<file path="src/rtl/pid_egress_sched_pkg.sv">
// Shared widths, header field offsets, FSM encoding and queue entry layout
// for the egress scheduler.
package pid_sched_pkg;

   localparam int PID_W    = 9;
   localparam int LEN_W    = 8;
   localparam int HDR_W    = 512;
   localparam int LEN_LSB  = 0;
   localparam int PORT_LSB = 8;

   typedef enum logic [0:0] {
      SELECT = 1'b0,
      GAP    = 1'b1
   } state_t;

   typedef struct packed {
      logic [PID_W-1:0] pid;
      logic [LEN_W-1:0] len;
   } entry_t;

   localparam int ENTRY_W = PID_W + LEN_W;

endpackage

</file>
<file path="src/rtl/pid_egress_sched_if.sv">
// MMU-facing bundle of the egress scheduler: packet handles in, PID read
// requests and drop notifications out.
interface pid_egress_sched_if
   import pid_sched_pkg::*;
#(
   parameter int NUM_PORTS = 4
);
   localparam int PORT_W = $clog2(NUM_PORTS);

   logic                 in_valid_pid;
   logic [PID_W-1:0]     in_pid;
   logic [HDR_W-1:0]     in_header;
   logic [NUM_PORTS-1:0] in_port_pause;

   logic                 out_valid_pid;
   logic [PID_W-1:0]     out_pid;
   logic [LEN_W-1:0]     out_pid_valid_lenth;
   logic [PORT_W-1:0]    out_port;
   logic                 out_drop;
   logic [PID_W-1:0]     out_drop_pid;
   logic [15:0]          drop_count;

   // MMU / environment side
   modport master (
      output in_valid_pid, in_pid, in_header, in_port_pause,
      input  out_valid_pid, out_pid, out_pid_valid_lenth, out_port,
             out_drop, out_drop_pid, drop_count
   );

   // scheduler side
   modport slave (
      input  in_valid_pid, in_pid, in_header, in_port_pause,
      output out_valid_pid, out_pid, out_pid_valid_lenth, out_port,
             out_drop, out_drop_pid, drop_count
   );

endinterface

</file>
<file path="src/rtl/pid_egress_sched_queue.sv">
// Per-port synchronous FIFO with first-word-fall-through read data.
// Push on a full queue and pop on an empty queue are ignored.
module pid_queue #(
   parameter int WIDTH      = 17,
   parameter int DEPTH_BITS = 4
) (
   input  logic                  clk,
   input  logic                  reset,
   input  logic                  push,
   input  logic                  pop,
   input  logic [WIDTH-1:0]      din,
   output logic [WIDTH-1:0]      dout,
   output logic                  empty,
   output logic                  full,
   output logic [DEPTH_BITS:0]   count
);
   localparam int DEPTH = 1 << DEPTH_BITS;

   logic [WIDTH-1:0]      mem [DEPTH];
   logic [DEPTH_BITS-1:0] wr_ptr;
   logic [DEPTH_BITS-1:0] rd_ptr;
   logic                  do_push;
   logic                  do_pop;

   assign empty   = (count == {(DEPTH_BITS+1){1'b0}});
   assign full    = (count == (DEPTH_BITS+1)'(DEPTH));
   assign do_push = push & ~full;
   assign do_pop  = pop & ~empty;
   assign dout    = mem[rd_ptr];

   // storage write; contents need no reset because count gates every read
   always_ff @(posedge clk) begin
      if (do_push) begin
         mem[wr_ptr] <= din;
      end
   end

   // pointers and occupancy; a simultaneous push and pop leaves count unchanged
   always_ff @(posedge clk or posedge reset) begin
      if (reset) begin
         wr_ptr <= {DEPTH_BITS{1'b0}};
         rd_ptr <= {DEPTH_BITS{1'b0}};
         count  <= {(DEPTH_BITS+1){1'b0}};
      end else begin
         if (do_push) begin
            wr_ptr <= wr_ptr + DEPTH_BITS'(1);
         end
         if (do_pop) begin
            rd_ptr <= rd_ptr + DEPTH_BITS'(1);
         end
         case ({do_push, do_pop})
            2'b10:   count <= count + (DEPTH_BITS+1)'(1);
            2'b01:   count <= count - (DEPTH_BITS+1)'(1);
            default: count <= count;
         endcase
      end
   end

endmodule

</file>
<file path="src/rtl/pid_egress_sched.sv">
// Egress scheduler: queues MMU packet handles per port, picks a port
// round-robin and issues PID read requests spaced by packet length so the
// MMU read-out of consecutive packets never overlaps.
module pid_egress_sched
   import pid_sched_pkg::*;
#(
   parameter int NUM_PORTS        = 4,
   parameter int QUEUE_DEPTH_BITS = 4
) (
   input  logic                   clk,
   input  logic                   reset,
   pid_egress_sched_if.slave      bus
);
   localparam int PORT_W = $clog2(NUM_PORTS);

   // enqueue decode
   logic [LEN_W-1:0]     in_len;
   logic [PORT_W-1:0]    in_port_sel;
   entry_t               in_entry;
   logic                 drop;
   logic                 push_ok;

   // queue array
   logic [NUM_PORTS-1:0] q_push, q_pop, q_empty, q_full, eligible;
   logic [ENTRY_W-1:0]   q_dout  [NUM_PORTS];
   logic [QUEUE_DEPTH_BITS:0] q_count [NUM_PORTS];
   logic [NUM_PORTS-1:0] count_unused;
   logic                 hdr_unused;

   // arbiter / FSM
   logic [PORT_W-1:0]    last_grant;
   logic [PORT_W-1:0]    grant;
   logic [PORT_W-1:0]    rr_idx;
   logic                 any_eligible;
   entry_t               sel_entry;
   state_t               state, next_state;
   logic [LEN_W-1:0]     gap_cnt, next_gap;
   logic                 issue;

   // registered outputs
   logic                 issue_valid;
   logic [PID_W-1:0]     issue_pid;
   logic [LEN_W-1:0]     issue_len;
   logic [PORT_W-1:0]    issue_port;
   logic                 drop_strobe;
   logic [PID_W-1:0]     drop_pid;
   logic [15:0]          drops;

   assign in_len      = bus.in_header[LEN_LSB +: LEN_W];
   assign in_port_sel = bus.in_header[PORT_LSB +: PORT_W];
   assign in_entry    = '{pid: bus.in_pid, len: in_len};
   // full is judged on pre-pop occupancy, so a full queue drops even when popped now
   assign drop        = bus.in_valid_pid & ((in_len == {LEN_W{1'b0}}) | q_full[in_port_sel]);
   assign push_ok     = bus.in_valid_pid & ~drop;
   assign hdr_unused  = ^{bus.in_header[HDR_W-1:PORT_LSB+PORT_W], count_unused};

   for (genvar g = 0; g < NUM_PORTS; g++) begin : g_port
      assign q_push[g]       = push_ok && (in_port_sel == PORT_W'(g));
      assign q_pop[g]        = issue && (grant == PORT_W'(g));
      assign eligible[g]     = ~q_empty[g] & ~bus.in_port_pause[g];
      assign count_unused[g] = ^q_count[g];

      pid_queue #(
         .WIDTH      (ENTRY_W),
         .DEPTH_BITS (QUEUE_DEPTH_BITS)
      ) u_queue (
         .clk   (clk),
         .reset (reset),
         .push  (q_push[g]),
         .pop   (q_pop[g]),
         .din   (in_entry),
         .dout  (q_dout[g]),
         .empty (q_empty[g]),
         .full  (q_full[g]),
         .count (q_count[g])
      );
   end

   assign sel_entry = entry_t'(q_dout[grant]);

   // round-robin search starting one past the last granted port
   always_comb begin
      any_eligible = 1'b0;
      grant        = {PORT_W{1'b0}};
      rr_idx       = {PORT_W{1'b0}};
      for (int i = 0; i < NUM_PORTS; i++) begin
         rr_idx = last_grant + PORT_W'(1) + PORT_W'(i);
         if (!any_eligible && eligible[rr_idx]) begin
            any_eligible = 1'b1;
            grant        = rr_idx;
         end else begin
            any_eligible = any_eligible;
         end
      end
   end

   // FSM next state: issue in SELECT, then sit out len-1 cycles in GAP
   always_comb begin
      next_state = state;
      next_gap   = gap_cnt;
      issue      = 1'b0;
      case (state)
         SELECT: begin
            if (any_eligible) begin
               issue = 1'b1;
               if (sel_entry.len > LEN_W'(1)) begin
                  next_state = GAP;
                  next_gap   = sel_entry.len - LEN_W'(1);
               end else begin
                  next_state = SELECT;
               end
            end else begin
               next_state = SELECT;
            end
         end
         GAP: begin
            if (gap_cnt <= LEN_W'(1)) begin
               next_state = SELECT;
            end else begin
               next_gap = gap_cnt - LEN_W'(1);
            end
         end
         default: next_state = SELECT;
      endcase
   end

   // FSM state and gap counter registers
   always_ff @(posedge clk or posedge reset) begin
      if (reset) begin
         state   <= SELECT;
         gap_cnt <= {LEN_W{1'b0}};
      end else begin
         state   <= next_state;
         gap_cnt <= next_gap;
      end
   end

   // request, drop and arbiter-pointer registers; fields hold after strobes fall
   always_ff @(posedge clk or posedge reset) begin
      if (reset) begin
         issue_valid <= 1'b0;
         issue_pid   <= {PID_W{1'b0}};
         issue_len   <= {LEN_W{1'b0}};
         issue_port  <= {PORT_W{1'b0}};
         last_grant  <= PORT_W'(NUM_PORTS - 1);
         drop_strobe <= 1'b0;
         drop_pid    <= {PID_W{1'b0}};
         drops       <= 16'd0;
      end else begin
         issue_valid <= issue;
         drop_strobe <= drop;
         if (issue) begin
            issue_pid  <= sel_entry.pid;
            issue_len  <= sel_entry.len;
            issue_port <= grant;
            last_grant <= grant;
         end
         if (drop) begin
            drop_pid <= bus.in_pid;
            if (drops != 16'hFFFF) begin
               drops <= drops + 16'd1;
            end
         end
      end
   end

   assign bus.out_valid_pid       = issue_valid;
   assign bus.out_pid             = issue_pid;
   assign bus.out_pid_valid_lenth = issue_len;
   assign bus.out_port            = issue_port;
   assign bus.out_drop            = drop_strobe;
   assign bus.out_drop_pid        = drop_pid;
   assign bus.drop_count          = drops;

endmodule

</file>
<file path="src/flat_wrapper.sv">
// flat-port wrapper written by rule: the top's interface ports become plain ports
module pid_egress_sched_flat import pid_sched_pkg::*;
#(
   parameter int NUM_PORTS        = 4,
   parameter int QUEUE_DEPTH_BITS = 4
)
  (clk, reset, bus_in_valid_pid, bus_in_pid, bus_in_header, bus_in_port_pause, bus_out_valid_pid, bus_out_pid, bus_out_pid_valid_lenth, bus_out_port, bus_out_drop, bus_out_drop_pid, bus_drop_count);
  pid_egress_sched_if #(.NUM_PORTS(NUM_PORTS)) bus_i ();
  input  logic clk;
  input  logic reset;
  input wire logic [$bits(bus_i.in_valid_pid)-1:0] bus_in_valid_pid;
  input wire logic [$bits(bus_i.in_pid)-1:0] bus_in_pid;
  input wire logic [$bits(bus_i.in_header)-1:0] bus_in_header;
  input wire logic [$bits(bus_i.in_port_pause)-1:0] bus_in_port_pause;
  output wire logic [$bits(bus_i.out_valid_pid)-1:0] bus_out_valid_pid;
  output wire logic [$bits(bus_i.out_pid)-1:0] bus_out_pid;
  output wire logic [$bits(bus_i.out_pid_valid_lenth)-1:0] bus_out_pid_valid_lenth;
  output wire logic [$bits(bus_i.out_port)-1:0] bus_out_port;
  output wire logic [$bits(bus_i.out_drop)-1:0] bus_out_drop;
  output wire logic [$bits(bus_i.out_drop_pid)-1:0] bus_out_drop_pid;
  output wire logic [$bits(bus_i.drop_count)-1:0] bus_drop_count;
  assign bus_i.in_valid_pid = bus_in_valid_pid;
  assign bus_i.in_pid = bus_in_pid;
  assign bus_i.in_header = bus_in_header;
  assign bus_i.in_port_pause = bus_in_port_pause;
  assign bus_out_valid_pid = bus_i.out_valid_pid;
  assign bus_out_pid = bus_i.out_pid;
  assign bus_out_pid_valid_lenth = bus_i.out_pid_valid_lenth;
  assign bus_out_port = bus_i.out_port;
  assign bus_out_drop = bus_i.out_drop;
  assign bus_out_drop_pid = bus_i.out_drop_pid;
  assign bus_drop_count = bus_i.drop_count;
  pid_egress_sched #(.NUM_PORTS(NUM_PORTS), .QUEUE_DEPTH_BITS(QUEUE_DEPTH_BITS)) u_core (.clk(clk), .reset(reset), .bus(bus_i));
endmodule
</file>
<file path="config.mk">
export PLATFORM = asap7
export DESIGN_NAME = pid_egress_sched_flat
export DESIGN_NICKNAME = d
export VERILOG_FILES = /design/src/rtl/pid_egress_sched_pkg.sv /design/src/rtl/pid_egress_sched_if.sv /design/src/rtl/pid_egress_sched_queue.sv /design/src/rtl/pid_egress_sched.sv /design/src/flat_wrapper.sv
export SDC_FILE = /design/constraint.sdc
export NUM_CORES = 1
export LEC_CHECK = 0
export ABC_AREA = 0
export BUFFER_PORTS_ARGS = -buffer_cell BUFx2_ASAP7_75t_R
export CAP_MARGIN = 0
export CELL_PAD_IN_SITES_DETAIL_PLACEMENT = 1
export CELL_PAD_IN_SITES_GLOBAL_PLACEMENT = 1
export CORE_MARGIN = 2.5
export CORE_UTILIZATION = 51
export CORNER = TC
export CTS_CLUSTER_DIAMETER = 20
export CTS_CLUSTER_SIZE = 30
export DETAILED_ROUTE_END_ITERATION = 16
export PLACE_DENSITY_LB_ADDON = 0.1
export SYNTH_ARGS = -nofsm -noshare
export SYNTH_HDL_FRONTEND = slang
export SYNTH_HIERARCHICAL = 1
export SYNTH_MINIMUM_KEEP_SIZE = 0
export SYNTH_SLANG_ARGS = --single-unit
</file>
<file path="constraint.sdc">
# times in ps, capacitances in fF
create_clock -name clk -period 1030 [get_ports clk]
set_input_delay 103 -clock clk [delete_from_list [all_inputs] [get_ports clk]]
set_output_delay 103 -clock clk [all_outputs]
set_load 10 [all_outputs]
</file>
**Word level (Yosys, flattened, before mapping)**

Memories as Yosys holds them, arrays and structs flattened.
Index checks and enable logic that the tools add are counted.

- Add/sub/neg operators: 23
- $mul: 0
- Div/mod/pow operators: 0
- $lt $le $gt $ge: 8
- Equality and inequality tests: 22
- Shifts and indexed selects: 0
- Multiplexer cells: 43
- Bitwise operators: 30
- Reduce and logical (&&, ||, !) cells: 27

Operator list:

| kind | count |
|---|---|
| one-hot mux 5 bit (2 select lines) | 4 |
| binary-select mux 17 bit (select 2 bit) | 1 |
| two-way mux 17 bit | 2 |
| adder 4 x 1 -> 4 bit, second input constant | 8 |
| two-way mux 8 bit | 3 |
| two-way mux 1 bit | 22 |
| adder 5 x 1 -> 5 bit, second input constant | 4 |
| == test 5 bit, second input constant | 4 |
| zero test 5 bit | 4 |
| subtractor 5 x 1 -> 5 bit, second input constant | 4 |
| adder 16 x 1 -> 16 bit, second input constant | 1 |
| == test 2 bit, second input constant | 8 |
| != test 16 bit, second input constant | 1 |
| one-hot mux 8 bit (2 select lines) | 1 |
| subtractor 8 x 1 -> 8 bit, second input constant | 2 |
| less-than comparator 2 x 3 -> 1 bit, second input constant | 5 |
| bitwise AND 1 bit | 14 |
| inverter 1 bit | 14 |
| == test 2 x 1 -> 1 bit, second input constant | 6 |
| logical AND 1 bit | 11 |
| binary-select mux 1 bit (select 2 bit) | 5 |
| > comparator 8 x 1 -> 1 bit, second input constant | 1 |
| less-or-equal comparator 8 x 1 -> 1 bit, second input constant | 1 |
| zero test 8 bit | 1 |
| other kinds (14) | 26 |

- Flip-flop bits (word level): 109
- Latch bits: 0
- RAM bits: 1088
- Bits in read-only memories: 0
- Input port bits: 528
- Output and inout port bits: 46
- Word-level logic and storage cells: 179
- Memories kept: 4

Memory list:

| name | words | bits a word | rd ports | clocked after memory_dff | write ports | RTL line | RTL |
|---|---|---|---|---|---|---|---|
| u_core.g_port[0].u_queue.mem | 16 | 17 | 1 | 0 | 1 | pid_egress_sched_queue.sv:19 | `logic [WIDTH-1:0] mem [DEPTH];` |
| u_core.g_port[1].u_queue.mem | 16 | 17 | 1 | 0 | 1 | pid_egress_sched_queue.sv:19 |  |
| u_core.g_port[2].u_queue.mem | 16 | 17 | 1 | 0 | 1 | pid_egress_sched_queue.sv:19 |  |
| u_core.g_port[3].u_queue.mem | 16 | 17 | 1 | 0 | 1 | pid_egress_sched_queue.sv:19 |  |

**Depth between registers and ports, before layout**

Gate-level depths: netlist of run 1.

- Depth in word-level cells: 23
- Mapped depth: 20
- Gate-level depth less buffers: 17

**Hierarchy**

Netlist of run 1, hierarchy kept.

By module, submodules not included:

| module | instances | cells each | area each (um2) | seq. area each (um2) |
|---|---|---|---|---|
| pid_queue (u_core.g_port[0].u_queue ...) | 3 | 1680 | 199.673 | 84.243 |
| pid_queue (u_core.g_port[3].u_queue) | 1 | 1681 | 199.717 | 84.243 |
| pid_egress_sched | 1 | 410 | 55.754 | 21.608 |

**Worst setup path after synthesis of run 1**

No wires, ideal clock.

- Path kind: register to register
- From: register u_core.g_port[2].u_queue.count[2]
- To: register u_core.g_port[0].u_queue.count[3]
- Library setup time: 18.8 ps
- Arrival: 658.2 ps
- Required time: 1011.2 ps
- Slack: 353.0 ps
- Cell stages (with the launch flop): 21
- Buffers on the path: 3
- Period minus slack after synthesis: 677.0 ps
- Cell sequence: DFFASRHQNx1 -> AND4x1 -> BUFx3 -> AND2x2 -> OR2x2 -> AOI221x1 -> OAI21x1 -> BUFx2 -> BUFx2 -> NOR2x1 -> AND2x2 -> INVx1 -> AO21x1 -> AOI21x1 -> FAx1 -> INVx1 -> FAx1 -> NAND2x1 -> OA221x2 -> AO31x2 -> XNOR2x2

- Longest elaborated chain between the ends: 21
- Elaborated cells between the ends (all ways): 43
- Those cells by class: 3 x eq/ne; 21 x mux; 8 x bitwise; 11 x reduce/logical

RTL lines:

| item | RTL line | RTL |
|---|---|---|
| start, declared | pid_egress_sched_queue.sv:15 | `output logic [DEPTH_BITS:0] count` |
| start signal, assigned | pid_egress_sched_queue.sv:43 | `count <= {(DEPTH_BITS+1){1'b0}};` |
| start signal, assigned | pid_egress_sched_queue.sv:52 | `2'b10: count <= count + (DEPTH_BITS+1)'(1);` |
| start signal, assigned | pid_egress_sched_queue.sv:53 | `2'b01: count <= count - (DEPTH_BITS+1)'(1);` |
| zero test 5 bit (*) | pid_egress_sched_queue.sv:25 | `assign empty = (count == {(DEPTH_BITS+1){1'b0}});` |
| via u_core.q_empty[2] | pid_egress_sched.sv:24 | `logic [NUM_PORTS-1:0] q_push, q_pop, q_empty, q_full, eligible;` |
| inverter 1 bit (*) | pid_egress_sched.sv:60 | `assign eligible[g] = ~q_empty[g] & ~bus.in_port_pause[g];` |
| bitwise AND 1 bit (*) | pid_egress_sched.sv:60 |  |
| binary-select mux 1 bit (select 2 bit) | pid_egress_sched.sv:88 | `if (!any_eligible && eligible[rr_idx]) begin` |
| two-way mux 1 bit (implied by the code) | pid_egress_sched.sv:88 |  |
| two-way mux 1 bit | pid_egress_sched.sv:88 |  |
| zero test 1 bit | pid_egress_sched.sv:88 |  |
| [... 7 more ...] | -- |  |
| two-way mux 1 bit | pid_egress_sched.sv:88 |  |
| two-way mux 1 bit | pid_egress_sched.sv:104 | `if (any_eligible) begin` |
| two-way mux 1 bit | pid_egress_sched.sv:102 | `case (state)` |
| logical AND 1 bit (*) | pid_egress_sched.sv:59 | `assign q_pop[g] = issue && (grant == PORT_W'(g));` |
| via u_core.q_pop[0] | pid_egress_sched.sv:24 |  |
| bitwise AND 1 bit (*) | pid_egress_sched_queue.sv:28 | `assign do_pop = pop & ~empty;` |
| == test 2 x 1 -> 1 bit / == test 2 bit (equally long branches) | pid_egress_sched_queue.sv:51 | `case ({do_push, do_pop})` |
| one-hot mux 5 bit (2 select lines) / nonzero test 2 bit (equally long branches) | -- |  |
| end signal, assigned | pid_egress_sched_queue.sv:52 |  |
| end signal, assigned | pid_egress_sched_queue.sv:53 |  |
| end signal, assigned | pid_egress_sched_queue.sv:54 | `default: count <= count;` |
| end, declared | pid_egress_sched_queue.sv:15 |  |

Mark *: on every way through the listed nets, which the timed path passes. The rest lies on a longest branch. The select of a mux whose other input is x is not followed.
A chain may end at the register's enable or synchronous reset.

**Worst setup path in the final report of run 1**

- From: register u_core.g_port[1].u_queue.count[2]
- To: register u_core.g_port[0].u_queue.count[3]

- Longest elaborated chain between the ends: 21
- Elaborated cells between the ends (all ways): 43
- Those cells by class: 3 x eq/ne; 21 x mux; 8 x bitwise; 11 x reduce/logical

RTL lines:

| item | RTL line |
|---|---|
| start, declared | pid_egress_sched_queue.sv:15 |
| start signal, assigned | pid_egress_sched_queue.sv:43 |
| start signal, assigned | pid_egress_sched_queue.sv:52 |
| start signal, assigned | pid_egress_sched_queue.sv:53 |
| zero test 5 bit (*) | pid_egress_sched_queue.sv:25 |
| via u_core.q_empty[1] | pid_egress_sched.sv:24 |
| inverter 1 bit (*) | pid_egress_sched.sv:60 |
| bitwise AND 1 bit (*) | pid_egress_sched.sv:60 |
| binary-select mux 1 bit (select 2 bit) | pid_egress_sched.sv:88 |
| two-way mux 1 bit (implied by the code) | pid_egress_sched.sv:88 |
| two-way mux 1 bit | pid_egress_sched.sv:88 |
| zero test 1 bit | pid_egress_sched.sv:88 |
| [... 7 more ...] | -- |
| two-way mux 1 bit | pid_egress_sched.sv:88 |
| two-way mux 1 bit | pid_egress_sched.sv:104 |
| two-way mux 1 bit | pid_egress_sched.sv:102 |
| logical AND 1 bit (*) | pid_egress_sched.sv:59 |
| via u_core.q_pop[0] | pid_egress_sched.sv:24 |
| bitwise AND 1 bit (*) | pid_egress_sched_queue.sv:28 |
| == test 2 x 1 -> 1 bit / == test 2 bit (equally long branches) | pid_egress_sched_queue.sv:51 |
| one-hot mux 5 bit (2 select lines) / nonzero test 2 bit (equally long branches) | -- |

Marks and branches as above.

==> impl_summary.log, run 1 <==
INFO  metric flow.area_growth_from_synthesis = 0.0973%
INFO  metric seqCellArea = ~360 um^2
INFO  metric critical_path_peak_fanout = 24
INFO  metric netlist_instances = roughly 7100
INFO  metric postPlaceCellArea = 838 um^2
INFO  metric dr_wl_m3 = 10700 um
INFO  metric crit_required = 1116 ps
INFO  metric asyncSetResetFlopFracSynth = 0.0911
INFO  metric critical_path_sink_type = flip-flop
INFO  metric unrepaired_setup_endpoints_after_global_routing = no
INFO  metric critical_path.startpoint_type = flip-flop
INFO  metric share_of_layout_cells_above_drive_strength_1 = 0.177
INFO  metric synth_cell_types = 50
INFO  metric slew_viol_final = 44
INFO  metric rr_worst_depth = 18
INFO  metric root_buffer = BUFx8
INFO  metric clkTransAtPathRegs = 23 ps
INFO  metric cts.hold.buffers_added = 0
INFO  metric tritoncts_num_sinks = 1197
INFO  metric slowest_stage = OAI21x1
INFO  metric globalRouteOverflowTotal = 0
INFO  metric post_cts.repair.setup_buffers = 0
INFO  metric power.density_cell_area = about 7500 mW/mm^2
INFO  metric netSwitchingFraction = 0.368
INFO  metric outcome = complete, but fails checks
INFO  metric setup.worst_path.class = reg -> reg
INFO  metric r2r_slack = between 150 and 200 ps
INFO  metric area_of_the_die = 0.00211 mm^2
INFO  metric layout.cells.most_common_list = INVx1, AO21x1, AND3x1
INFO  metric net-switching-power = between 2 and 2.5 mW
INFO  metric detail_route.wirelength.m2 = approximately 9000 um
INFO  metric viasPerCell = between 8 and 9
INFO  metric arrival = 923 ps
INFO  metric intPower = 4.04 mW
INFO  metric grt_util_all_layers = 0.121
INFO  metric antenna_violating_nets_post_route = 0
INFO  metric worst_skew_pair.late_latency = between 100 and 150 ps
INFO  metric ys_warn_count = 37
INFO  metric slew_headroom = -0.192
INFO  metric syn_area_per_cell = between 0.1 and 0.15 um^2
INFO  metric dp_hpwl = ~13000 um
INFO  metric cts_max_path_bufs = 3
INFO  metric avgRoutedWirePerCell = roughly 3.1 um
INFO  metric postCtsResizedCells = 0
INFO  metric multi_input_area = a little under 400 um^2
INFO  metric finalWorstPathRequiredPeriod = between 800 and 900 ps
INFO  metric row_count = 150
INFO  metric drt_first_pass_iters = 5
INFO  metric commonest_non_fill_non_tap_cell_in_the_layout = INVx1
INFO  metric numPortBuffers = 71
INFO  metric critical_path.reg2reg.startpoint = u_core/g_port[1].u_queue/count[2]
INFO  metric numCtsBuffers = between 40 and 50
INFO  metric failed_checks = max-slew violations
INFO  metric pre_cts_ws = between 200 and 250 ps
INFO  metric area_fraction_of_the_dominant_cell_type_after_synthesis = 0.371
INFO  metric crit_path_max_incr_delay = 94 ps
INFO  metric yosys_most_used_dff = DFFHQNx1
INFO  metric comb_power_share = 0.467
INFO  metric cap_viol_max_count = 0
INFO  metric worst_ir_drop_on_vdd = approximately 3 mV
INFO  metric ordered_cell_list_for_the_critical_path = AND4x1 -> AND2x2 -> NOR2x2 -> OAI21x1 -> OAI21x1 -> BUFx3 -> NOR2x1 -> AND2x2 -> INVx1 -> AO21x1 -> AOI21x1 -> FAx1 -> INVx1 -> FAx1 -> NAND2x1 -> OA221x2 -> AO31x2 -> XNOR2x2
INFO  metric synth_seq_area_share = 0.420
INFO  metric core = 0.00166 mm^2
INFO  metric fillerInstances = between 10000 and 15000
INFO  metric grt_start_max_net_pins = between 150 and 200
INFO  metric grt_pass1_vias = 55850
INFO  metric drcViolationCount = 0
INFO  metric fin_skew = around 14 ps
INFO  metric yosysTopAreaCell = DFFHQNx1
INFO  metric wl_m4 = between 2000 and 2500 um
INFO  metric clock.fmax = 1190 MHz
INFO  metric num-nets-final = ~7400
INFO  metric timing.final.crit_share = 0.813
INFO  metric fp.dieW = 45.9 um
INFO  metric io_pins = 574
INFO  metric synth.ff_latch_count = 1197
INFO  metric gp_weighted_congestion = 0.580
INFO  metric finalWirelength = around 22000 um
INFO  metric standby_leakage_power = 762 nW
INFO  metric synth.area.top_cells = DFFHQNx1, AO21x1, AND3x1, OA211x2, NAND2x1
INFO  metric start_util = 0.516
INFO  metric share_clk_of_total_power = 0.119
INFO  metric starting_drc_count_in_detailed_routing = 1668
INFO  metric via_count = between 60000 and 70000
INFO  metric syn_area = ~850 um^2
INFO  metric wire_length_of_the_first_global_routing_pass = between 30000 and 40000 um
INFO  metric die_height = 45.9 um
INFO  metric setup_total_negative_slack = 0 ps
INFO  metric seq_power_share = 0.414
INFO  metric r2r_end = u_core/g_port[0].u_queue/count[3]
INFO  metric timing.final.ws_setup = slightly below 200 ps
INFO  metric finalHoldViolations = 0
INFO  metric worst_tran_pin_value = roughly 380 ps
INFO  metric tritoncts = built
INFO  metric h_tree_lvls = 2
INFO  metric layout.cell_area.non_filler = approximately 860 um^2
INFO  metric holdCritPathClass = in -> async
INFO  metric diode_insertion_count_for_antenna_repair = 0
INFO  metric setup_violations = 0
==> power groups by stage <==
stage	logic, mW	registers, mW	clock network, mW
after detailed placement	2.93	2.72	0
after global routing	3.11	2.68	0.799
after global placement	2.91	2.71	0
final	2.99	2.65	0.762
after CTS	2.95	2.65	0.765
after floorplan	2.56	2.66	0
==> how the worst max path moves through the flow <==
stage	from	to	slack, ps
6_report	u_core/g_port[1].u_queue/count[2]	u_core/g_port[0].u_queue/count[3]	193
5_1_grt	u_core/g_port[1].u_queue/count[2]	u_core/g_port[0].u_queue/count[3]	168
4_1_cts	u_core/g_port[3].u_queue/count[2]	u_core/g_port[0].u_queue/count[3]	206
3_5_place_dp	u_core/g_port[3].u_queue/count[2]	u_core/g_port[0].u_queue/count[3]	215
3_3_place_gp	u_core/g_port[3].u_queue/count[2]	u_core/g_port[0].u_queue/count[3]	224
2_1_floorplan	u_core/g_port[2].u_queue/count[2]	u_core/g_port[0].u_queue/count[3]	353
==> worst max-delay path: cells and delay by family, from the launching register on <==
family	cells	cell delay, ps
and+or+nand+nor	6	232
DFF	1	80
adders and majority gates	2	72
buffers and inverters	3	103
AOI/OAI and AO/OA	6	296
xor gates and xnor gates	1	23
==> cell families (layout without fill, tap and decap cells) <==
group                      after synthesis  after routing  synth area share
and+or+nand+nor                       2080           2080             0.216
AOI/OAI and AO/OA                     1951           1951             0.237
buffers and inverters                 1843           1443             0.117
DFF                                   1197           1197             0.420
xor gates and xnor gates                47             47           0.00884
adders and majority gates                8              8           0.00191
other                                    5            109          0.000256
==> per-stage QoR <==
stage          cells  power, mW   util  hold WS (ps)
6_report        7211       6.40  0.517          28.3
5_1_grt         7211       6.58  0.517          19.4
4_1_cts         7207       6.36  0.516          16.2
3_5_place_dp    7144       5.65  0.506          57.6
3_3_place_gp    7143       5.62  0.506          57.0
2_1_floorplan   7235       5.23      -          55.1
==> cell usage after synthesis (4+ instances only) <==
master	count
FAx1	8
AO222x2	9
XOR2x2	4
NAND2x1	634
AO22x2	4
BUFx2	555
OA211x2	558
OA21x2	21
BUFx3	61
OAI21x1	18
NAND2x2	8
AO211x2	7
AOI21x1	19
NOR2x1	40
NAND3x1	4
AO31x2	4
OR5x1	5
INVx1	1220
DFFASRHQNx1	109
OR3x1	40
AND2x2	141
AND3x1	1123
DFFHQNx1	1088
AO21x1	1125
AOI22x1	4
OR4x1	16
AO221x1	24
INVx2	4
OA33x2	136
TIEHIx1	5
XNOR2x2	42
AOI211x1	9
OA221x2	4
OR2x2	33
AND4x1	23
AND5x1	8
==> metal layers <==
| metal | up-vias | GRT usage | share of wire |
|---|---|---|---|
| M4 | 170 | 0.0225 | 0.11 |
| M5 | 4 | 0.0107 | 0.011 |
| M2 | 35672 | 0.304 | 0.40 |
| M3 | 3630 | 0.248 | 0.48 |
| M6 | 0 | 0 | 0.00027 |
| M1 | 23136 | - | - |
| M7 | - | 0 | 0 |
==> cell type report <==
class | instances | share of cell area
clock buffer | 62 | 0.0182
clock inverter | 1 | 0.000170
inverter | 1225 | 0.0628
multi-input combinational | 4086 | 0.463
sequential | 1197 | 0.419
tap | 376 | 0.0128
tie | 109 | 0.00557
timing repair buffer | 155 | 0.0183
==> sequential cells by signal, summed over array words and instances, names as in the netlist <==
| signal | flops |
|---|---|
| u_core/bus.out_pid_valid_lenth | 8 |
| u_core/last_grant | 2 |
| u_core/bus.out_drop | 1 |
| u_core/gap_cnt | 8 |
| u_core/g_port.u_queue/rd_ptr | 16 |
| u_core/bus.out_port | 2 |
| u_core/bus.out_pid | 9 |
| u_core/bus.drop_count | 16 |
| u_core/g_port.u_queue/mem | 1088 |
| u_core/state | 1 |
| u_core/g_port.u_queue/wr_ptr | 16 |
| u_core/bus.out_drop_pid | 9 |
| u_core/bus.out_valid_pid | 1 |
| u_core/g_port.u_queue/count | 20 |
Note: power is estimated with default switching activity, not from simulation.
==> inputs of run 2 (changes only) <==
--- a/config.mk
+++ b/config.mk
@@ -5,13 +5,13 @@
 export SDC_FILE = /design/constraint.sdc
 export NUM_CORES = 1
 export LEC_CHECK = 0
-export ABC_AREA = 0
+export ABC_AREA = 1
 export BUFFER_PORTS_ARGS = -buffer_cell BUFx2_ASAP7_75t_R
 export CAP_MARGIN = 0
 export CELL_PAD_IN_SITES_DETAIL_PLACEMENT = 1
 export CELL_PAD_IN_SITES_GLOBAL_PLACEMENT = 1
 export CORE_MARGIN = 2.5
-export CORE_UTILIZATION = 51
+export CORE_UTILIZATION = 48
 export CORNER = TC
 export CTS_CLUSTER_DIAMETER = 20
 export CTS_CLUSTER_SIZE = 30
==> constraint.sdc (replaced) <==
# times in ps, capacitances in fF
create_clock -name clk -period 830 [get_ports clk]
set_input_delay 83 -clock clk [delete_from_list [all_inputs] [get_ports clk]]
set_output_delay 83 -clock clk [all_outputs]
set_load 10 [all_outputs]
==> run 2 against run 1 <==
  * The flow now finishes without violations
  * Clock power is 46% higher
  * Wire length decreased by 7.4%
  * Sequential share of layout area decreased by 1.2 points
  * Synthesized cell count is 7.7% lower
  * Total power up 40%
  * Non-clock buffer count unchanged
  * Worst setup slack got worse by 83 ps
  * Final cell count fell by 6.0%
  * Die area up 7.8%
  * Flip-flop and latch count did not move
  * Register-to-register slack worse by 83 ps
  * Critical endpoint is now u_core/g_port[2].u_queue/count[3]
==> impl_summary.log, run 2 <==
INFO  metric globalRouteOverflowTotal = 0 (unchanged)
INFO  metric slowest_stage = DFFASRHQNx1
INFO  metric critical_path.startpoint_type = flip-flop
INFO  metric root_buffer = BUFx16f
INFO  metric cts.hold.buffers_added = 0 (unchanged)
INFO  metric ys_warn_count = 37 (unchanged)
INFO  metric worst_skew_pair.late_latency = 99 ps (-13 ps)
INFO  metric finish.utilization = 0.488 (-0.0288)
INFO  metric clock.fmax = 1390 MHz (+16%)
INFO  metric cp.buffers_inverters = 5 (+2)
INFO  metric numPortBuffers = 71 (unchanged)
INFO  metric wl_m4 = 1400 um (-41%)
INFO  metric dr_wl_m3 = 10200 um (-5.1%)
INFO  metric flow.area_growth_from_synthesis = 0.743%
INFO  metric start_util = 0.484 (-0.0319)
INFO  metric fin_skew = 16.0 ps (+1.71 ps)
INFO  metric arrival = 791 ps (-132 ps)
INFO  metric die_height = 47.7 um (+3.8%)
INFO  metric tritoncts = built
INFO  metric finalHoldViolations = 0 (unchanged)
INFO  metric via_count = 56743 (-9.4%)
INFO  metric postCtsResizedCells = 0 (unchanged)
INFO  metric cts_max_path_bufs = 3 (unchanged)
INFO  metric synth.ff_latch_count = 1197 (unchanged)
INFO  metric critical_path_peak_fanout = 8 (-67%)
INFO  metric numCtsBuffers = 45 (unchanged)
INFO  metric synth_seq_area_share = 0.410 (-0.00967)
INFO  metric drcViolationCount = 0 (unchanged)
INFO  metric worst_ir_drop_on_vdd = 4.39 mV (+46%)
INFO  metric outcome = completed
INFO  metric diode_insertion_count_for_antenna_repair = 0 (unchanged)
INFO  metric postPlaceCellArea = 860 um^2 (+2.7%)
INFO  metric asyncSetResetFlopFracSynth = 0.0911 (unchanged)
INFO  metric gp_weighted_congestion = 0.572 (-1.4%)
INFO  metric drt_first_pass_iters = 7 (+2)
INFO  metric power.density_cell_area = 10100 mW/mm^2 (+36%)
INFO  metric setup_violations = 0 (unchanged)
INFO  metric yosysTopAreaCell = DFFHQNx1
INFO  metric area_of_the_die = 0.00227 mm^2 (+7.8%)
INFO  metric share_of_layout_cells_above_drive_strength_1 = 0.243 (+0.0662)
INFO  metric ordered_cell_list_for_the_critical_path = AND2x2 -> NAND2x1 -> NOR2x1 -> OAI21x1 -> AOI21x1 -> NOR2x2 -> INVx1 -> AND3x1 -> NOR2x2 -> NOR2x1 -> AND2x2 -> INVx1 -> AOI21x1 -> NAND2x1 -> INVx1 -> FAx1 -> INVx1 -> FAx1 -> INVx1 -> AOI21x1 -> NOR3x1 -> NOR2x1
INFO  metric grt_pass1_vias = 51441 (-7.9%)
INFO  metric io_pins = 574 (unchanged)
INFO  metric syn_area = 875 um^2 (+2.4%)
INFO  metric finalWorstPathRequiredPeriod = 721 ps (-117 ps)
INFO  metric wire_length_of_the_first_global_routing_pass = 30600 um (-6.2%)
INFO  metric commonest_non_fill_non_tap_cell_in_the_layout = NAND2x1
INFO  metric antenna_violating_nets_post_route = 0 (unchanged)
INFO  metric setup_total_negative_slack = 0 ps (unchanged)
INFO  metric layout.cells.most_common_list = NAND2x1, DFFHQNx1, OA21x2
INFO  metric pre_cts_ws = 114 ps (-101 ps)
INFO  metric synth.area.top_cells = DFFHQNx1, NAND2x1, OA21x2, AO21x1, OAI21x1
INFO  metric row_count = 157 (+4.7%)
INFO  metric synth_cell_types = 43 (-14%)
INFO  metric post_cts.repair.setup_buffers = 0 (unchanged)
INFO  metric grt_start_max_net_pins = 138 (-28%)
INFO  metric cell_count_after_placement = 6712 (-6.0%)
INFO  metric syn_area_per_cell = 0.133 um^2 (+11%)
INFO  metric critical_path_sink_type = flip-flop
INFO  metric cp_top_family = simple AND/OR/NAND/NOR gates
INFO  metric crit_required = 901 ps (-215 ps)
INFO  metric slew_viol_final = 0 (-100%)
INFO  metric starting_drc_count_in_detailed_routing = 759 (-54%)
INFO  metric final-instance-count-excl-fill = 6777 (-6.0%)
INFO  metric unrepaired_setup_endpoints_after_global_routing = no
INFO  metric largest_register = u_core/g_port.u_queue/mem
INFO  metric dp_hpwl = 12100 um (-8.7%)
INFO  metric yosys_most_used_dff = DFFHQNx1
INFO  metric fp.dieW = 47.7 um (+3.8%)
INFO  metric timing.final.ws_setup = 109 ps (-83.4 ps)
INFO  metric avgRoutedWirePerCell = 3.05 um (-1.4%)
INFO  metric core = 0.00181 mm^2 (+9.1%)
INFO  metric slew_headroom = 0.180 (+0.373)
INFO  metric tritoncts_num_sinks = 1197 (unchanged)
INFO  metric critPathMostFrequentCell = INVx1
INFO  metric h_tree_lvls = 2 (unchanged)
INFO  metric largest_register_ff_count = 1088 (unchanged)
INFO  metric setup.worst_path.class = reg -> reg
INFO  metric timing.final.crit_share = 0.868 (+0.0555)
INFO  metric standby_leakage_power = 757 nW (-0.53%)
INFO  metric worst_tran_pin_value = 262 ps (-119 ps)
INFO  metric grt_util_all_layers = 0.106 (-0.0154)
INFO  metric holdCritPathClass = in -> async
INFO  metric cap_viol_max_count = 0 (unchanged)
INFO  metric netlist_instances = 6580 (-7.7%)
INFO  metric largest_registers = u_core/g_port.u_queue/mem x1088, u_core/g_port.u_queue/count x20
INFO  metric area_fraction_of_the_dominant_cell_type_after_synthesis = 0.363 (-0.00855)
INFO  metric layout.cell_area.non_filler = 881 um^2 (+3.0%)
INFO  metric finalWirelength = 20700 um (-7.4%)
INFO  metric num-nets-final = 6902 (-6.2%)
INFO  metric viasPerCell = 8.37 (-3.6%)
INFO  metric clkTransAtPathRegs = 26 ps (+3 ps)
INFO  metric detail_route.wirelength.m2 = 8890 um (-0.96%)
INFO  metric crit_path_max_incr_delay = 89 ps (-5 ps)
INFO  metric ys_top_cells_by_count = NAND2x1, DFFHQNx1, OA21x2
INFO  metric synth_most_common_cell = NAND2x1
==> run 2: kinds of logic (layout without fill, tap and decap cells) <==
family          after synthesis  in the layout  synth area share
fa+ha+maj                     8              8           0.00187
other cells                   5            109          0.000250
simple gates               1761           1761             0.197
flops                      1197           1197             0.410
compound gates             2726           2726             0.315
buf+inv                     839            539            0.0674
xor+xnor                     44             44           0.00808
==> run 2: path summary, 6_finish.rpt <==
path                                                   startpoint                           endpoint  slack [ps]  cells past startpoint
worst max-delay path            u_core/g_port[0].u_queue/count[3]  u_core/g_port[2].u_queue/count[3]         109                     22
max in group asynchronous                                   reset               u_core/last_grant[1]         642                      3
worst min-delay path                                        reset             u_core/bus.out_port[0]          22                      2
worst min register to register          u_core/bus.drop_count[13]          u_core/bus.drop_count[13]          57                      1
worst max register to register  u_core/g_port[0].u_queue/count[3]  u_core/g_port[2].u_queue/count[3]         109                     22
min in group clk                                 bus_in_valid_pid                u_core/bus.out_drop          40                      2
==> run 2: power breakdown <==
group / switching [mW] / leakage, nW / internal (mW)
combinational: 2.53 / 467 / 1.96
clock: 0.556 / 33.1 / 0.553
sequential: 0.462 / 258 / 2.87
==> run 2: layout make-up <==
cell class | count | area (um^2)
clock inverters | 2 | 0.292
repair buffers | 155 | 14.0
fillers | 11398 | 925
inverters | 319 | 14.7
well taps | 393 | 11.5
tie cells | 109 | 4.77
clock buffers | 63 | 20.5
multi-input cells | 4539 | 457
flip-flops and latches | 1197 | 359
==> run 2: worst register-to-register path, stage delays in order (launching register included) <==
cell and delay, ps:
DFFASRHQNx1 89, AND2x2 35, NAND2x1 27, NOR2x1 32, OAI21x1 36, AOI21x1 28
NOR2x2 23, INVx1 18, AND3x1 25, NOR2x2 20, NOR2x1 22, AND2x2 32
INVx1 12, AOI21x1 31, NAND2x1 43, INVx1 28, FAx1 37, INVx1 29
FAx1 42, INVx1 27, AOI21x1 25, NOR3x1 21, NOR2x1 13
==> run 2: per-stage QoR <==
stage               power, mW  hold slack (ps)
finish                   8.93             22.1
global route             9.24             20.0
CTS                      8.97             15.2
detailed placement       7.90             58.0
global placement         7.87             58.0
floorplan                7.36             55.2
==> run 2: layer usage <==
metal	vias to the layer above	share of wire	global-route usage
M7	-	0	0
M6	0	0.00015	0
M5	4	0.010	0.00897
M4	147	0.068	0.0160
M3	2050	0.49	0.220
M2	33281	0.43	0.264
M1	21261	-	-
==> inputs of run 3 (changes only) <==
--- a/config.mk
+++ b/config.mk
@@ -5,13 +5,12 @@
 export SDC_FILE = /design/constraint.sdc
 export NUM_CORES = 1
 export LEC_CHECK = 0
-export ABC_AREA = 1
 export BUFFER_PORTS_ARGS = -buffer_cell BUFx2_ASAP7_75t_R
 export CAP_MARGIN = 0
 export CELL_PAD_IN_SITES_DETAIL_PLACEMENT = 1
 export CELL_PAD_IN_SITES_GLOBAL_PLACEMENT = 1
 export CORE_MARGIN = 2.5
-export CORE_UTILIZATION = 48
+export CORE_UTILIZATION = 47
 export CORNER = TC
 export CTS_CLUSTER_DIAMETER = 20
 export CTS_CLUSTER_SIZE = 30
==> constraint.sdc (replaced) <==
# times in ps, capacitances in fF
create_clock -name clk -period 710 [get_ports clk]
set_input_delay 71 -clock clk [delete_from_list [all_inputs] [get_ports clk]]
set_output_delay 71 -clock clk [all_outputs]
set_load 10 [all_outputs]
==> run 3 against run 2 <==
  * First-iteration DRC count is 130% higher
  * Clock skew is 4.1 ps lower
  * Critical path depth is 5 lower
  * Clock power is 17% higher
==> impl_summary.log, run 3 (synthesis results as in run 1) <==
INFO  metric outcome = completed
INFO  metric flow.area_growth_from_synthesis = 1.80%
INFO  metric dp_hpwl = 14400 um (+19%)
INFO  metric antenna_violating_nets_post_route = 0 (unchanged)
INFO  metric critical_path.startpoint_type = flip-flop
INFO  metric logic_depth_of_the_worst_path_buffers_included = 17 (-23%)
INFO  metric cp.buffers_inverters = 4 (-1)
INFO  metric crit_required = 779 ps (-121 ps)
INFO  metric drcViolationCount = 0 (unchanged)
INFO  metric standby_leakage_power = 789 nW (+4.2%)
INFO  metric tritoncts = built
INFO  metric diode_insertion_count_for_antenna_repair = 0 (unchanged)
INFO  metric net-switching-power = 3.46 mW (-2.6%)
INFO  metric via_count = 63305 (+12%)
INFO  metric die_height = 47.6 um (-0.10%)
INFO  metric finalHoldViolations = 0 (unchanged)
INFO  metric wire_length_of_the_first_global_routing_pass = 34000 um (+11%)
INFO  metric critPathMostFrequentCell = INVx1
INFO  metric starting_drc_count_in_detailed_routing = 1729 (+130%)
INFO  metric fp.dieW = 47.6 um (-0.10%)
INFO  metric cell_count_after_placement = 7261 (+8.2%)
INFO  metric unrepaired_setup_endpoints_after_global_routing = no
INFO  metric slowest_stage = DFFASRHQNx1
INFO  metric slew_headroom = 0.126 (-0.0543)
INFO  metric start_util = 0.474 (-0.0106)
INFO  metric critical_path_peak_fanout = 13 (+5)
INFO  metric drt_first_pass_iters = 5 (-2)
INFO  metric power.total = 9.49 mW (+6.2%)
INFO  metric root_buffer = BUFx16f
INFO  metric postCtsResizedCells = 0 (unchanged)
INFO  metric ordered_cell_list_for_the_critical_path = AND4x1 -> AND2x2 -> NOR2x2 -> AO32x1 -> AOI21x1 -> BUFx3 -> NOR2x1 -> AND2x2 -> INVx1 -> AO21x1 -> AOI21x1 -> FAx1 -> INVx1 -> FAx1 -> INVx1 -> AND5x1 -> AO221x1
INFO  metric worst_tran_pin_value = 280 ps (+17.4 ps)
INFO  metric timing.final.crit_share = 0.952 (+0.0834)
INFO  metric area_of_the_die = 0.00227 mm^2 (-0.20%)
INFO  metric cp_top_family = simple AND/OR/NAND/NOR gates
INFO  metric avgRoutedWirePerCell = 3.21 um (+5.3%)
INFO  metric holdCritPathClass = in -> reg
INFO  metric crit_path_max_incr_delay = 81 ps (-8 ps)
INFO  metric cap_viol_max_count = 0 (unchanged)
INFO  metric cts_max_path_bufs = 3 (unchanged)
INFO  metric numCtsBuffers = 45 (unchanged)
INFO  metric commonest_non_fill_non_tap_cell_in_the_layout = INVx1
INFO  metric grt_util_all_layers = 0.119 (+0.0130)
INFO  metric globalRouteOverflowTotal = 0 (unchanged)
INFO  metric setup_violations = 0 (unchanged)
INFO  metric clkTransAtPathRegs = 23 ps (-3 ps)
INFO  metric seq_power_share = 0.407 (+0.034)
INFO  metric hold_depth = 3
INFO  metric worst_ir_drop_on_vdd = 4.04 mV (-7.8%)
INFO  metric slew_viol_final = 0 (unchanged)
INFO  metric share_of_layout_cells_above_drive_strength_1 = 0.188 (-0.0548)
INFO  metric fin_skew = 11.9 ps (-4.09 ps)
INFO  metric final-instance-count-excl-fill = 7324 (+8.1%)
INFO  metric cts.hold.buffers_added = 1 (+1)
INFO  metric timing.hold.ws = 22.7 ps (+0.651 ps)
INFO  metric largest_register = u_core/g_port.u_queue/mem
INFO  metric critical_path_sink_type = flip-flop
INFO  metric numPortBuffers = 71 (unchanged)
INFO  metric netSwitchingFraction = 0.364 (-0.0331)
INFO  metric layout.cells.most_common_list = INVx1, AO21x1, AND3x1
INFO  metric tritoncts_num_sinks = 1197 (unchanged)
INFO  metric h_tree_lvls = 2 (unchanged)
INFO  metric power.density_cell_area = 10900 mW/mm^2 (+7.6%)
INFO  metric intPower = 6.03 mW (+12%)
INFO  metric grt_pass1_vias = 55518 (+7.9%)
INFO  metric worst_skew_pair.late_latency = 96 ps (-3 ps)
INFO  metric clock.fmax = 1480 MHz (+6.7%)
INFO  metric rr_worst_depth = 17 (-23%)
INFO  metric setup.worst_path.class = reg -> reg
INFO  metric finalWorstPathRequiredPeriod = 676 ps (-45.0 ps)
INFO  metric core = 0.00180 mm^2 (-0.13%)
INFO  metric finalWirelength = 23500 um (+14%)
INFO  metric gp_weighted_congestion = 0.588 (+2.8%)
INFO  metric largest_register_ff_count = 1088 (unchanged)
INFO  metric row_count = 157 (unchanged)
INFO  metric num-nets-final = 7452 (+8.0%)
INFO  metric post_cts.repair.setup_buffers = 0 (unchanged)
INFO  metric share_clk_of_total_power = 0.137 (+0.013)
INFO  metric setup_total_negative_slack = 0 ps (unchanged)
INFO  metric largest_registers = u_core/g_port.u_queue/mem x1088, u_core/g_port.u_queue/count x20
INFO  metric viasPerCell = 8.64 (+3.2%)
INFO  metric io_pins = 574 (unchanged)
INFO  metric comb_power_share = 0.457 (-0.046)
INFO  metric arrival = 745 ps (-46 ps)
INFO  metric grt_start_max_net_pins = 76 (-45%)
-- run 3: through the flow --
step | util | area, um^2 | setup WS [ps]
6_report | 0.482 | 870 | 34.2
5_1_grt | 0.482 | 870 | 12.6
4_1_cts | 0.482 | 870 | 42.4
3_5_place_dp | 0.471 | 849 | 51.1
3_3_place_gp | 0.471 | 849 | 63.3
2_1_floorplan | - | 859 | 33.0
-- run 3: power groups by stage --
| stage | combinational [mW] | sequential [mW] | clock, mW |
|---|---|---|---|
| 6_report | 4.34 | 3.86 | 1.30 |
| 5_1_grt | 4.52 | 3.90 | 1.35 |
| 4_1_cts | 4.31 | 3.86 | 1.30 |
| 3_5_place_dp | 4.29 | 3.95 | 0 |
| 3_3_place_gp | 4.26 | 3.94 | 0 |
| 2_1_floorplan | 3.72 | 3.87 | 0 |
-- run 3: worst paths after layout --
check / end / start / slack [ps]
max in group asynchronous: u_core/bus.drop_count[3] / reset / 528
worst max-delay path: u_core/g_port[0].u_queue/count[2] / u_core/g_port[1].u_queue/count[2] / 34
min in group asynchronous: u_core/bus.out_pid[0] / reset / 33
worst min-delay path: u_core/g_port[1].u_queue/mem[9][8] / bus_in_pid[0] / 23
worst max register to register: u_core/g_port[0].u_queue/count[2] / u_core/g_port[1].u_queue/count[2] / 34
worst min register to register: u_core/bus.out_port[0] / u_core/bus.out_port[0] / 57
-- run 3: worst reg2reg max path, delay by kind of cell (launching register included) --
family                     cells  stage delay, ps
buffers and inverters          4             103
AOI/OAI and AO/OA              5             157
DFF                            1              81
adders and majority gates      2             110
and+or+nand+nor                6             199
-- run 3: area by class of cell --
cell class / count / area [um^2]
Multi-Input combinational cell: 4086 / 396
Fill cell: 12076 / 934
Sequential cell: 1197 / 359
Clock buffer: 62 / 20.5
Inverter: 1225 / 53.8
Tap cell: 393 / 11.5
Timing Repair Buffer: 252 / 24.9
Tie cell: 109 / 4.77
-- run 3: metal layers --
metal / wire [um] / share of wire / GRT usage / vias to the layer above
M2: 9800 / 0.42 / 0.304 / 36143
M7: 0 / 0 / 0 / -
M3: 10900 / 0.46 / 0.232 / 3624
M5: 370 / 0.016 / 0.0134 / 2
M1: - / - / - / 23328
M6: 3 / 0.00013 / 0 / 0
M4: 2480 / 0.11 / 0.0273 / 208
